===== src/rtl/fabric_memreq_tagger.sv =====
// fabric_memreq_tagger
// Merges several untagged memory request sources onto one tagged request
// channel. Each outgoing request carries the index of its source port as a
// tag, so completions returning from external memory can be credited back to
// the right port. A per-port outstanding counter limits how many requests a
// port may have in flight, and a sticky error latch records the first
// completion that carries a bad tag or has no matching request.

module fabric_memreq_tagger #(
    parameter int NUM_PORTS       = 2,
    parameter int DATA_WIDTH      = 32,
    parameter int TAG_WIDTH       = 1,
    parameter int MAX_OUTSTANDING = 4
) (
    input  logic                                 clk,
    input  logic                                 rst_n,
    input  logic [NUM_PORTS-1:0]                 in_valid,
    output logic [NUM_PORTS-1:0]                 in_ready,
    input  logic [NUM_PORTS-1:0][DATA_WIDTH-1:0] in_data,
    output logic                                 out_valid,
    input  logic                                 out_ready,
    output logic [DATA_WIDTH+TAG_WIDTH-1:0]      out_data,
    input  logic                                 done_valid,
    output logic                                 done_ready,
    input  logic [DATA_WIDTH+TAG_WIDTH-1:0]      done_data,
    output logic                                 error_valid,
    output logic [15:0]                          error_code
);

    localparam int PTR_W = (NUM_PORTS > 1) ? $clog2(NUM_PORTS) : 1;
    localparam int OUT_W = DATA_WIDTH + TAG_WIDTH;
    localparam logic [7:0] MAX_CNT = 8'(MAX_OUTSTANDING);

    // Runtime error codes shared with the rest of the memory fabric.
    localparam logic [15:0] RT_MEMORY_TAG_OOB        = 16'h0A01;
    localparam logic [15:0] RT_MEMORY_DONE_UNDERFLOW = 16'h0A02;

    // Reject parameter combinations that cannot work.
    if (NUM_PORTS < 2) begin : g_chk_ports
        $fatal(1, "fabric_memreq_tagger: NUM_PORTS must be at least 2");
    end
    if ((1 << TAG_WIDTH) < NUM_PORTS) begin : g_chk_tag
        $fatal(1, "fabric_memreq_tagger: TAG_WIDTH too narrow for NUM_PORTS");
    end
    if (MAX_OUTSTANDING < 1 || MAX_OUTSTANDING > 255) begin : g_chk_max
        $fatal(1, "fabric_memreq_tagger: MAX_OUTSTANDING must be in 1..255");
    end
    if (DATA_WIDTH < 1) begin : g_chk_data
        $fatal(1, "fabric_memreq_tagger: DATA_WIDTH must be at least 1");
    end

    logic [PTR_W-1:0]           rr_ptr;
    logic [NUM_PORTS-1:0][7:0]  cnt;
    logic                       load_en;
    logic [NUM_PORTS-1:0]       eligible;
    logic                       grant_valid;
    logic [PTR_W-1:0]           grant_idx;
    logic                       grant_fire;
    logic [TAG_WIDTH-1:0]       done_tag;
    logic                       tag_oob;
    logic [NUM_PORTS-1:0]       done_hit;
    logic                       underflow;
    logic                       unused_done_payload;

    // Completions are always accepted; the payload half is not needed here.
    assign done_ready          = 1'b1;
    assign done_tag            = done_data[OUT_W-1 -: TAG_WIDTH];
    assign unused_done_payload = ^done_data[DATA_WIDTH-1:0];

    // The output register can take a new entry when empty or draining.
    assign load_en    = !out_valid || out_ready;
    assign grant_fire = load_en && grant_valid;

    // A port competes only while it has a request and spare credit.
    always_comb begin
        eligible = '0;
        for (int i = 0; i < NUM_PORTS; i++) begin
            eligible[i] = in_valid[i] && (cnt[i] < MAX_CNT);
        end
    end

    // Round-robin search from rr_ptr upward; scanning offsets from the far
    // end backwards lets the nearest eligible port overwrite the others.
    always_comb begin
        logic [PTR_W:0] idx;
        grant_valid = 1'b0;
        grant_idx   = '0;
        idx         = '0;
        for (int k = NUM_PORTS - 1; k >= 0; k--) begin
            idx = {1'b0, rr_ptr} + (PTR_W+1)'(k);
            if (idx >= (PTR_W+1)'(NUM_PORTS)) begin
                idx = idx - (PTR_W+1)'(NUM_PORTS);
            end
            if (eligible[idx[PTR_W-1:0]]) begin
                grant_valid = 1'b1;
                grant_idx   = idx[PTR_W-1:0];
            end
        end
    end

    // One-hot ready to the granted source, held low throughout reset.
    always_comb begin
        in_ready = '0;
        for (int i = 0; i < NUM_PORTS; i++) begin
            in_ready[i] = rst_n && grant_fire && (grant_idx == PTR_W'(i));
        end
    end

    // Decode which port a completion belongs to and whether it is bogus.
    always_comb begin
        tag_oob   = done_valid && (int'(done_tag) >= NUM_PORTS);
        done_hit  = '0;
        underflow = 1'b0;
        for (int i = 0; i < NUM_PORTS; i++) begin
            done_hit[i] = done_valid && !tag_oob && (done_tag == TAG_WIDTH'(i));
            if (done_hit[i] && (cnt[i] == 8'd0)) begin
                underflow = 1'b1;
            end
        end
    end

    // Single-entry output register and round-robin pointer advance.
    always_ff @(posedge clk or negedge rst_n) begin
        if (!rst_n) begin
            out_valid <= 1'b0;
            out_data  <= '0;
            rr_ptr    <= '0;
        end else if (load_en) begin
            if (grant_valid) begin
                out_valid <= 1'b1;
                out_data  <= {TAG_WIDTH'(grant_idx), in_data[grant_idx]};
                rr_ptr    <= (grant_idx == PTR_W'(NUM_PORTS - 1)) ? '0 : grant_idx + 1'b1;
            end else begin
                out_valid <= 1'b0;
            end
        end
    end

    // Outstanding counters: a grant and a completion on the same port in the
    // same cycle cancel, and a completion with no credit to return is dropped.
    always_ff @(posedge clk or negedge rst_n) begin
        if (!rst_n) begin
            cnt <= '0;
        end else begin
            for (int i = 0; i < NUM_PORTS; i++) begin
                if (grant_fire && (grant_idx == PTR_W'(i)) && !done_hit[i]) begin
                    cnt[i] <= cnt[i] + 8'd1;
                end else if (done_hit[i] && !(grant_fire && (grant_idx == PTR_W'(i)))
                             && (cnt[i] != 8'd0)) begin
                    cnt[i] <= cnt[i] - 8'd1;
                end
            end
        end
    end

    // Sticky error latch keeps the first error only; bad tags win over underflow.
    always_ff @(posedge clk or negedge rst_n) begin
        if (!rst_n) begin
            error_valid <= 1'b0;
            error_code  <= '0;
        end else if (!error_valid && (tag_oob || underflow)) begin
            error_valid <= 1'b1;
            error_code  <= tag_oob ? RT_MEMORY_TAG_OOB : RT_MEMORY_DONE_UNDERFLOW;
        end
    end

endmodule


===== config.mk =====
export PLATFORM = ihp-sg13g2
export DESIGN_NAME = fabric_memreq_tagger
export DESIGN_NICKNAME = d
export VERILOG_FILES = /design/src/rtl/fabric_memreq_tagger.sv
export SDC_FILE = /design/constraint.sdc
export NUM_CORES = 1
export LEC_CHECK = 0
export ABC_AREA = 1
export BUFFER_PORTS_ARGS = -buffer_cell sg13g2_buf_1
export CORE_MARGIN = 30
export CORE_UTILIZATION = 46
export CTS_CLUSTER_DIAMETER = 200
export DETAILED_ROUTE_END_ITERATION = 6
export PLACE_DENSITY_LB_ADDON = 0.2
export SETUP_SLACK_MARGIN = 0.3
export SLEW_MARGIN = 40
export SYNTH_ARGS = -nofsm -noshare
export SYNTH_HDL_FRONTEND = slang
export SYNTH_SLANG_ARGS = --single-unit

===== constraint.sdc =====
create_clock -name clk -period 1.5 [get_ports clk]
set_clock_uncertainty 0.1 [all_clocks]
set_input_delay 0.075 -clock clk [delete_from_list [all_inputs] [get_ports clk]]
set_output_delay 0.075 -clock clk [all_outputs]
set_load 0.05 [all_outputs]

==> reports/summary.md, run 1 <==
## Die
• **Cell Rows** 26
• **effective utilization at floorplan** 47.2%
• **number of tap instances** 0
• **number of primary I/O pins** 157
• **overall die width** 161 µm
• **CORE AREA** 0.00986 mm²
• **area of the die** 0.0258 mm²
• **Die Ht** 161 µm

## Global routing
• **leftover overflow at the end of global routing** 0
• **via count of the first global-routing pass** 3043
• **antenna violations before repair** 0
• **global-route wire length before repair** 22.7 mm
• **largest net degree at the start of global routing** 9
• **Total GRT Usage** 8.03%

## Clock tree
• **clock latency on the worst-skew pair** 0.23 ns
• **H-Tree Level Count** 3
• **CTS tree** done
• **TritonCTS Sinks** 52
• **number of buffers created by CTS** 9
• **clock-pin slew reported for the worst setup and hold paths after clock tree synthesis** 0.05 ns
• **Max Root-Sink Buffers** 2
• **clock tree root driver cell** sg13g2_buf_4

## Worst setup path
• **critical-path maximum fanout** 8
• **crit-path cells** nor2_2 > nand2b_1 > nor2_2 > nand3_1 > buf_1 > nand3_1 > buf_2 > inv_2 > buf_2 > buf_8 > a22oi_1 > o21ai_1
• **sort of element at the end of the critical path** register
• **Crit path largest cell delay** 0.20 ns
• **cell with the biggest individual delay on the critical path** sg13g2_dfrbpq_2
• **WP data required** 1.51 ns
• **critical path class** reg2reg
• **critical path launch point type** register
• **CP Data Arrival Time** 1.42 ns

## STA
• **pins over their fanout limit** 0
• **time the final worst path needs with I/O delays and setup** 1.41 ns
• **Finish-stage setup viols** 0
• **maximum operating frequency** 710 MHz
• **final hold vios** 0
• **Final period util** 94.0%
• **Max Slew Vio Count** 0
• **RSZ-0062 raised after global routing** yes
• **post-route setup slack** 0.0907 ns
• **Min Hold Slack** 0.0649 ns
• **max-slew headroom at the worst pin** 90.0%
• **slew of the pin with the lowest slew margin** 0.252 ns

## Route
• **Total Wirelength** 15.6 mm
• **Detailed Routing Iterations Pass 1** 4
• **WL/cell** 28.9 µm
• **post-detailed-route count of antenna-violating nets** 0
• **vias per inst** 5.54
• **count of vias placed by the detailed router** 2989
• **first-iteration detailed-routing DRC count** 201
• **number of remaining DRC errors** 0

## Power
• **post-layout total power** 5.80 mW
• **leakage** 222 nW
• **Power Dens Cells** 789 mW/mm²
• **worst voltage drop across the vdd grid** 5.96 mV

## Placement
• **routability congestion estimate from global placement** 0.595
• **Port Buffer Count** 110
• **placed wire-length estimate after detailed placement** 9.89 mm
• **# placed instances** 423
• **post-placement cell area** 0.00559 mm²
• **post-placement setup slack** 0.0263 ns

## Layout
• **post-route cell area** 0.00735 mm²
• **layout overhead on the synthesized area** 57.9%
• **number of cells in the finished layout apart from fillers** 540
• **combined area of the multi-input logic cells** 0.00166 mm²
• **register area** 0.00257 mm²
• **Final Net Count** 638
• **fraction of final layout cells sized beyond drive strength 1** 15.6%
• **antenna cell count** 0
• **fill cell instance count of the final layout** 416

## Logic synthesis
• **post-synthesis cell type with the largest combined area** sg13g2_dfrbpq_1
• **cell types with the highest counts after synthesis** sg13g2_inv_1, sg13g2_dfrbpq_1, sg13g2_a22oi_1, sg13g2_o21ai_1, sg13g2_buf_1
• **count leader, synth** sg13g2_inv_1
• **fraction of synthesized cell area taken by the top area cell type** 54.8%
• **ys flop type** sg13g2_dfrbpq_1
• **synth unique cells** 25
• **Yosys reg bits** 52
• **Syn Inst Count** 302
• **syn_area_per_cell** 15.4 µm²
• **number of synthesis warnings** 1
• **cell area after technology mapping** 0.00465 mm²
• **ranking of synthesized cells by area** sg13g2_dfrbpq_1, sg13g2_a22oi_1, sg13g2_o21ai_1
• **Seq/Total Area, Yosys** 54.8%

## Status
• **outcome** completed

## Min path
• **type of the tightest min-delay check** in2async

## Job
• **number of maximum-capacitance violations** 0

cells by family (layout without fill, tap and decap cells):
group	count (synthesis)	count (layout)	synth area share, %
buffers and inverters	83	309	10.9
AND/OR/NAND/NOR	80	80	14.8
AO/OA/AOI/OAI	75	75	16.2
flip-flops	52	52	54.8
XOR/XNOR	10	10	3.12
other	2	14	0.312
metrics by stage:
step	utilization [%]	TNS [ns]
2_1_floorplan	-	0
3_3_place_gp	56.7	0
3_5_place_dp	56.7	0
4_1_cts	73.7	0
5_1_grt	74.5	-0.120
6_report	74.5	0
registers in the layout, indices dropped and copies added, names as in the netlist:
register and count:
out_data 33, cnt 16, error_valid 1, out_valid 1
rr_ptr 1
routing by layer:
metal   routed length (µm)  vias up  share of wire, %  GRT usage [%]
Metal1                   -     1471                 -              -
Metal2                8280     1394                53           21.0
Metal3                6440      120                41           11.6
Metal4                 842        4               5.4          0.727
Metal5                  29        -              0.19              0
repair_timing:
| item | CTS | global route |
|---|---|---|
| setup buffers | 30 | 6 |
| pin swaps | 22 | 10 |
| hold endpoints to repair | 33 | 0 |
| gates resized for setup | 54 | 8 |
| cloned | 0 | 0 |
| setup endpoints to repair | 53 | 52 |
| hold buffers | 65 | 0 |
layout by cell type, fill, tap and decap left out, types with 2 or more instances in the layout:
cell,n
sg13g2_a21oi_1,3
sg13g2_a22oi_1,35
sg13g2_buf_1,148
sg13g2_buf_2,14
sg13g2_buf_4,15
sg13g2_buf_8,8
sg13g2_dfrbpq_1,41
sg13g2_dfrbpq_2,11
sg13g2_dlygate4sd3_1,65
sg13g2_inv_1,51
sg13g2_inv_2,4
sg13g2_inv_4,4
sg13g2_nand2_1,17
sg13g2_nand2_2,12
sg13g2_nand2b_1,7
sg13g2_nand3_1,13
sg13g2_nor2_1,9
sg13g2_nor2_2,10
sg13g2_nor2b_1,2
sg13g2_nor3_1,3
sg13g2_nor3_2,5
sg13g2_o21ai_1,35
sg13g2_tielo,13
sg13g2_xnor2_1,9
worst max-delay path: cells and delay by family, from the launching register on:
family | cells | cell delay (ns)
DFF | 1 | 0.20
AOI/OAI and AO/OA | 2 | 0.20
and+or+nand+nor | 5 | 0.37
buffers and inverters | 5 | 0.42
worst paths after layout:
kind                            start           end  slack, ns  cells after the start
setup reg to reg               cnt[6]  out_data[19]       0.09                     12
min in group clk           done_valid   error_valid       0.08                      4
hold reg to reg                cnt[2]        cnt[2]       0.21                      2
hold / removal                  rst_n     out_valid       0.06                      1
max in group asynchronous       rst_n       cnt[13]       0.80                      3
setup / recovery               cnt[6]  out_data[19]       0.09                     12
area by class of cell:
| cell class | instances | area share, % |
|---|---|---|
| tie | 14 | 1.38 |
| timing repair buffer | 238 | 34.3 |
| multi-input combinational | 165 | 22.6 |
| clock inverter | 4 | 0.296 |
| sequential | 52 | 34.9 |
| clock buffer | 12 | 2.07 |
| inverter | 55 | 4.47 |
power by group:
group | internal, mW | switching, mW | total (mW)
combinational | 0.746 | 1.48 | 2.22
sequential | 2.76 | 0.255 | 3.01
clock | 0.252 | 0.309 | 0.561
Power figures use the tool's default switching activity.
==> run 2: changes to the inputs <==
--- a/config.mk
+++ b/config.mk
@@ -7,6 +7,7 @@
 export LEC_CHECK = 0
 export ABC_AREA = 1
 export BUFFER_PORTS_ARGS = -buffer_cell sg13g2_buf_1
+export CORE_ASPECT_RATIO = 1.5
 export CORE_MARGIN = 30
 export CORE_UTILIZATION = 46
 export CTS_CLUSTER_DIAMETER = 200
==> run 2 against run 1 <==
Critical path depth down 1. Cell count shrank 0.93%. Design area is 1.0% higher. Fmax fell by 4.8%. Non-clock buffer count shrank 5. Sequential share of layout area shrank 0.41 points. Critical endpoint is now cnt[6]. Largest cell class unchanged. Largest power group unchanged.
==> reports/summary.md, run 2 (synthesis gave the netlist of run 1 again) <==
## Status
• **outcome** completed

## STA
• **post-route setup slack** 0.0203 ns, -0.0704 ns
• **Final period util** 98.6%, +4.7 points
• **final hold vios** 0, unchanged
• **maximum operating frequency** 676 MHz, -4.8%
• **max-slew headroom at the worst pin** 90.3%, +0.30 points
• **summed negative setup slack over all endpoints** 0 ns, unchanged
• **slew of the pin with the lowest slew margin** 0.244 ns, -0.00755 ns
• **time the final worst path needs with I/O delays and setup** 1.48 ns, +0.0704 ns
• **Finish-stage setup viols** 0, unchanged
• **pins over their fanout limit** 0, unchanged
• **RSZ-0062 raised after global routing** yes
• **Max Slew Vio Count** 0, unchanged

## Global routing
• **leftover overflow at the end of global routing** 0, unchanged
• **via count of the first global-routing pass** 2943, -3.3%
• **global-route wire length before repair** 21.9 mm, -3.3%
• **largest net degree at the start of global routing** 9, unchanged
• **Total GRT Usage** 7.91%, -0.12 points
• **antenna violations before repair** 0, unchanged

## Placement
• **routability congestion estimate from global placement** 0.562, -5.5%
• **post-placement setup slack** -0.0217 ns, -0.0480 ns
• **placed wire-length estimate after detailed placement** 10.3 mm, +4.6%
• **Port Buffer Count** 110, unchanged

## Route
• **first-iteration detailed-routing DRC count** 264, +31%
• **Total Wirelength** 15.2 mm, -2.5%
• **vias per inst** 5.48, -0.96%
• **WL/cell** 28.4 µm, -1.6%
• **Detailed Routing Iterations Pass 1** 4, unchanged
• **count of vias placed by the detailed router** 2933, -1.9%
• **number of remaining DRC errors** 0, unchanged
• **post-detailed-route count of antenna-violating nets** 0, unchanged

## Clock tree
• **TritonCTS Sinks** 52, unchanged
• **number of buffers created by CTS** 9, unchanged
• **clock latency on the worst-skew pair** 0.24 ns, about the same
• **CTS tree** done
• **clock tree root driver cell** sg13g2_buf_4
• **Max Root-Sink Buffers** 2, unchanged
• **H-Tree Level Count** 3, unchanged
• **clock-pin slew reported for the worst setup and hold paths after clock tree synthesis** 0.05 ns, about the same

## Layout
• **layout overhead on the synthesized area** 59.5%
• **number of flip-flops in the largest register** 33, unchanged
• **antenna cell count** 0, unchanged
• **largest registers in the final layout** out_data (33), cnt (16)
• **Reg with most FFs** out_data
• **fraction of final layout cells sized beyond drive strength 1** 16.1%, +0.52 points
• **commonest cells after routing, fill and taps aside** sg13g2_buf_1, sg13g2_dlygate4sd3_1, sg13g2_inv_1
• **fill cell instance count of the final layout** 397, -4.6%
• **commonest non-fill, non-tap cell in the layout** sg13g2_buf_1
• **Final Net Count** 633, -0.78%

## Power
• **Power Dens Cells** 776 mW/mm², -1.7%
• **worst voltage drop across the vdd grid** 6.70 mV, +12%
• **leakage** 223 nW, +0.33%

## Worst setup path
• **library cell appearing most often on the critical path** sg13g2_nand2_2
• **cell with the biggest individual delay on the critical path** sg13g2_dfrbpq_2
• **critical path class** reg2reg
• **Crit path largest cell delay** 0.20 ns, about the same
• **WP data required** 1.51 ns, about the same
• **CP Data Arrival Time** 1.49 ns, +0.07 ns
• **critical path launch point type** register
• **crit-path cells** nor3_2 > inv_2 > nor3_2 > nand2_1 > buf_1 > nand2_2 > nand2_2 > nand2_2 > nand3_1 > nor2b_1 > xnor2_1
• **critical-path maximum fanout** 3, -5
• **sort of element at the end of the critical path** register

## Die
• **number of primary I/O pins** 157, unchanged
• **Cell Rows** 32, +23%
• **number of tap instances** 0, unchanged
• **Die Ht** 183 µm, +14%
• **CORE AREA** 0.00987 mm², +0.11%
• **area of the die** 0.0260 mm², +0.96%
• **effective utilization at floorplan** 47.2%, -0.052 points
• **overall die width** 142 µm, -11%

## Job
• **number of maximum-capacitance violations** 0, unchanged

## Min path
• **type of the tightest min-delay check** in2async

## run 2: cell count changes in the layout (fill, tap and decap cells not counted), sizes merged
cell	previous run	this run
buf	185	180
## run 2: report_power, final
part	total (mW)	switching [mW]	internal (mW)
Sequential	2.99	0.240	2.75
Combinational	2.20	1.46	0.741
Clock	0.562	0.311	0.252
## run 2: worst max-delay path: cells and delay by family, from the launching register on
family | cells | cell delay (ns)
xor gates and xnor gates | 1 | 0.10
and+or+nand+nor | 8 | 0.80
buffers and inverters | 2 | 0.15
DFF | 1 | 0.20
## run 2: metal layers
metal   track usage (%)  wire length [µm]
Metal4             1.20              1150
Metal5                0                 0
Metal2             21.2              8190
Metal3             10.5              5860
## run 2: repair_timing
action | 4_1_cts | 5_1_grt
setup endpoints to repair | 52 | 53
setup buffers | 17 | 6
hold buffers | 65 | 0
hold endpoints to repair | 33 | 0
pin swaps | 21 | 13
gates resized for setup | 40 | 32
## run 2: per-stage QoR
| step | power, mW | hold WS (ns) | utilization, % | instances | instance area, µm² |
|---|---|---|---|---|---|
| finish | 5.76 | 0.0390 | 75.2 | 535 | 7420 |
| global route | 6.01 | 0.0318 | 75.2 | 535 | 7420 |
| CTS | 5.65 | 0.0352 | 73.0 | 529 | 7200 |
| detailed placement | 4.90 | 0.150 | 57.5 | 431 | 5680 |
| global placement | 4.84 | 0.146 | 57.5 | 431 | 5680 |
| floorplan | 4.35 | 0.0720 | - | 314 | 4780 |
## run 2: path summary, 6_finish.rpt
path / slack, ns / startpoint / endpoint / cells past startpoint
min reg2reg: 0.22 / out_data[32] / out_data[32] / 1
min: 0.04 / rst_n / cnt[14] / 1
max reg2reg: 0.02 / cnt[15] / cnt[6] / 11
max in group asynchronous: 0.74 / rst_n / out_data[15] / 3
max: 0.02 / cnt[15] / cnt[6] / 11
min in group clk: 0.08 / done_data[32] / error_valid / 4
## run 2: final cells by class
cell class	count	area (µm²)	share of cell area, %
multi-input combinational	165	1670	22.6
clock buffer	12	152	2.05
sequential	52	2560	34.5
inverter	55	347	4.67
clock inverter	4	21.8	0.293
timing repair buffer	233	2560	34.5
tie	14	102	1.37
==> run 3: changes to the inputs <==
--- a/config.mk
+++ b/config.mk
@@ -9,7 +9,7 @@
 export BUFFER_PORTS_ARGS = -buffer_cell sg13g2_buf_1
 export CORE_ASPECT_RATIO = 1.5
 export CORE_MARGIN = 30
-export CORE_UTILIZATION = 46
+export CORE_UTILIZATION = 50
 export CTS_CLUSTER_DIAMETER = 200
 export DETAILED_ROUTE_END_ITERATION = 6
 export PLACE_DENSITY_LB_ADDON = 0.2
==> constraint.sdc (replaced) <==
create_clock -name clk -period 1.8 [get_ports clk]
set_clock_uncertainty 0.1 [all_clocks]
set_input_delay 0.09 -clock clk [delete_from_list [all_inputs] [get_ports clk]]
set_output_delay 0.09 -clock clk [all_outputs]
set_load 0.05 [all_outputs]
==> run 3 against run 2 <==
Die area decreased by 5.0%. Critical path type unchanged. Fmax increased by 0.17%. Highest routed layer unchanged. First-iteration DRC count decreased by 44%.
==> reports/summary.md, run 3 (synthesis gave the netlist of run 1 again) <==
## Status
• **outcome** completed

## Die
• **number of primary I/O pins** 157, unchanged
• **area of the die** 0.0247 mm², -5.0%
• **number of tap instances** 0, unchanged
• **overall die width** 139 µm, -2.4%
• **CORE AREA** 0.00917 mm², -7.1%
• **effective utilization at floorplan** 50.8%, +3.6 points
• **Die Ht** 178 µm, -2.7%
• **Cell Rows** 31, -3.1%

## Placement
• **# placed instances** 425, -1.4%
• **routability congestion estimate from global placement** 0.584, +3.9%
• **placed wire-length estimate after detailed placement** 10.0 mm, -3.1%
• **Port Buffer Count** 110, unchanged

## Layout
• **fill cell instance count of the final layout** 386, -2.8%
• **layout overhead on the synthesized area** 51.0%
• **number of flip-flops in the largest register** 33, unchanged
• **number of cells in the finished layout apart from fillers** 524, -2.1%
• **Final Net Count** 625, -1.3%
• **largest registers in the final layout** out_data (33), cnt (16)
• **antenna cell count** 0, unchanged
• **commonest non-fill, non-tap cell in the layout** sg13g2_buf_1
• **commonest cells after routing, fill and taps aside** sg13g2_buf_1, sg13g2_dlygate4sd3_1, sg13g2_inv_1
• **fraction of final layout cells sized beyond drive strength 1** 9.73%, -6.3 points
• **Reg with most FFs** out_data

## Worst setup path
• **Reg2Reg Setup Slack** 0.32 ns, +0.30 ns
• **depth of the worst register-to-register path** 11, unchanged
• **WP data required** 1.80 ns, +0.29 ns
• **critical path launch point type** register
• **Worst R2R Start** cnt[2]
• **crit-path cells** nor2_2 > nand2b_1 > nor2_2 > nand2_2 > a21oi_2 > nand3_1 > buf_1 > nand2_2 > nand3_1 > nor2_1 > xnor2_1
• **end point of the critical path** cnt[5]
• **launching element of the worst setup path** cnt[2]
• **critical path class** reg2reg
• **sort of element at the end of the critical path** register
• **critical-path maximum fanout** 4, +1
• **CP Data Arrival Time** 1.47 ns, -0.02 ns
• **Crit path largest cell delay** 0.20 ns, about the same
• **end of the worst register-to-register path** cnt[5]
• **cell with the biggest individual delay on the critical path** sg13g2_dfrbpq_2

## Global routing
• **via count of the first global-routing pass** 2903, -1.4%
• **antenna violations before repair** 0, unchanged
• **global-route wire length before repair** 21.4 mm, -2.4%
• **Total GRT Usage** 7.97%, +0.059 points
• **leftover overflow at the end of global routing** 0, unchanged
• **largest net degree at the start of global routing** 9, unchanged

## STA
• **Min Hold Slack** 0.0164 ns, -0.0226 ns
• **time the final worst path needs with I/O delays and setup** 1.48 ns, -0.00249 ns
• **Finish-stage setup viols** 0, unchanged
• **max-slew headroom at the worst pin** 89.8%, -0.50 points
• **slew of the pin with the lowest slew margin** 0.257 ns, +0.0124 ns
• **Final period util** 82.1%, -17 points
• **summed negative setup slack over all endpoints** 0 ns, unchanged
• **Max Slew Vio Count** 0, unchanged
• **final hold vios** 0, unchanged
• **RSZ-0062 raised after global routing** yes
• **maximum operating frequency** 677 MHz, +0.17%
• **pins over their fanout limit** 0, unchanged

## Clock tree
• **Max Root-Sink Buffers** 2, unchanged
• **H-Tree Level Count** 3, unchanged
• **clock-pin slew reported for the worst setup and hold paths after clock tree synthesis** 0.05 ns, about the same
• **TritonCTS Sinks** 52, unchanged
• **clock latency on the worst-skew pair** 0.22 ns, -0.02 ns
• **number of buffers created by CTS** 9, unchanged
• **CTS tree** done
• **clock tree root driver cell** sg13g2_buf_4

## Route
• **post-detailed-route count of antenna-violating nets** 0, unchanged
• **Metal3 wire length** 6.32 mm, +7.9%
• **first-iteration detailed-routing DRC count** 149, -44%
• **number of remaining DRC errors** 0, unchanged
• **Detailed Routing Iterations Pass 1** 4, unchanged
• **vias per inst** 5.58, +1.8%
• **routed wl Metal4** 834 µm, -27%
• **Total Wirelength** 15.1 mm, -0.45%
• **count of vias placed by the detailed router** 2923, -0.34%
• **sum of routed wire segments on Metal2** 7.98 mm, -2.6%
• **WL/cell** 28.9 µm, +1.6%

## Power
• **worst voltage drop across the vdd grid** 8.00 mV, +19%
• **Power Dens Cells** 665 mW/mm², -14%
• **leakage** 192 nW, -14%

## Min path
• **type of the tightest min-delay check** in2reg

## Job
• **number of maximum-capacitance violations** 0, unchanged

[run 3: stage by stage]
| step | instance area, µm² | utilization, % | setup slack, ns | total power [mW] |
|---|---|---|---|---|
| after floorplan | 4740 | - | 0.351 | 3.61 |
| after global placement | 5550 | 60.6 | 0.222 | 3.99 |
| after detailed placement | 5550 | 60.6 | 0.188 | 4.04 |
| after CTS | 6810 | 74.3 | 0.282 | 4.55 |
| after global routing | 7030 | 76.6 | 0.207 | 4.88 |
| final | 7030 | 76.6 | 0.323 | 4.68 |
[run 3: cell type report]
cell class / count / area (µm²) / share of cell area, %
repair buffers: 225 / 2270 / 32.4
clock buffers: 9 / 131 / 1.86
tie cells: 14 / 102 / 1.45
inverters: 55 / 307 / 4.36
clock inverters: 4 / 21.8 / 0.310
flip-flops and latches: 52 / 2560 / 36.4
multi-input cells: 165 / 1640 / 23.3
[run 3: power by group]
group / internal (mW) / switching [mW] / total, mW
Sequential: 2.29 / 0.216 / 2.50
Combinational: 0.550 / 1.19 / 1.74
Clock: 0.191 / 0.241 / 0.432
[run 3: critical path, delay by kind of cell, from the launching register on]
family                    cells  cell delay (ns)
and+or+nand+nor               8             0.73
DFF                           1             0.20
buffers and inverters         1             0.12
AOI/OAI and AO/OA             1             0.10
xor gates and xnor gates      1             0.10
[run 3: how the worst min path moves through the flow]
stage,from,cells after the start,endpoint
global placement,in_data[27],3,out_data[27]
floorplan,rst_n,0,cnt[0]
CTS,out_ready,4,out_valid
finish,out_ready,4,out_valid
detailed placement,in_data[31],3,out_data[31]
global route,out_ready,4,out_valid
[run 3: routing by layer]
layer,vias to the layer above,global-route usage (%),share of wire [%]
Metal5,-,0,0
Metal4,0,0.412,5.5
Metal3,107,11.7,42
Metal2,1368,21.0,53
Metal1,1448,-,-
[run 3: timing repair]
action | in CTS | in global routing
pin swaps | 3 | 15
setup buffers | 6 | 16
hold endpoints to repair | 32 | 0
hold buffers | 64 | 0
resized for setup | 6 | 24
endpoints found under the setup margin | 22 | 42
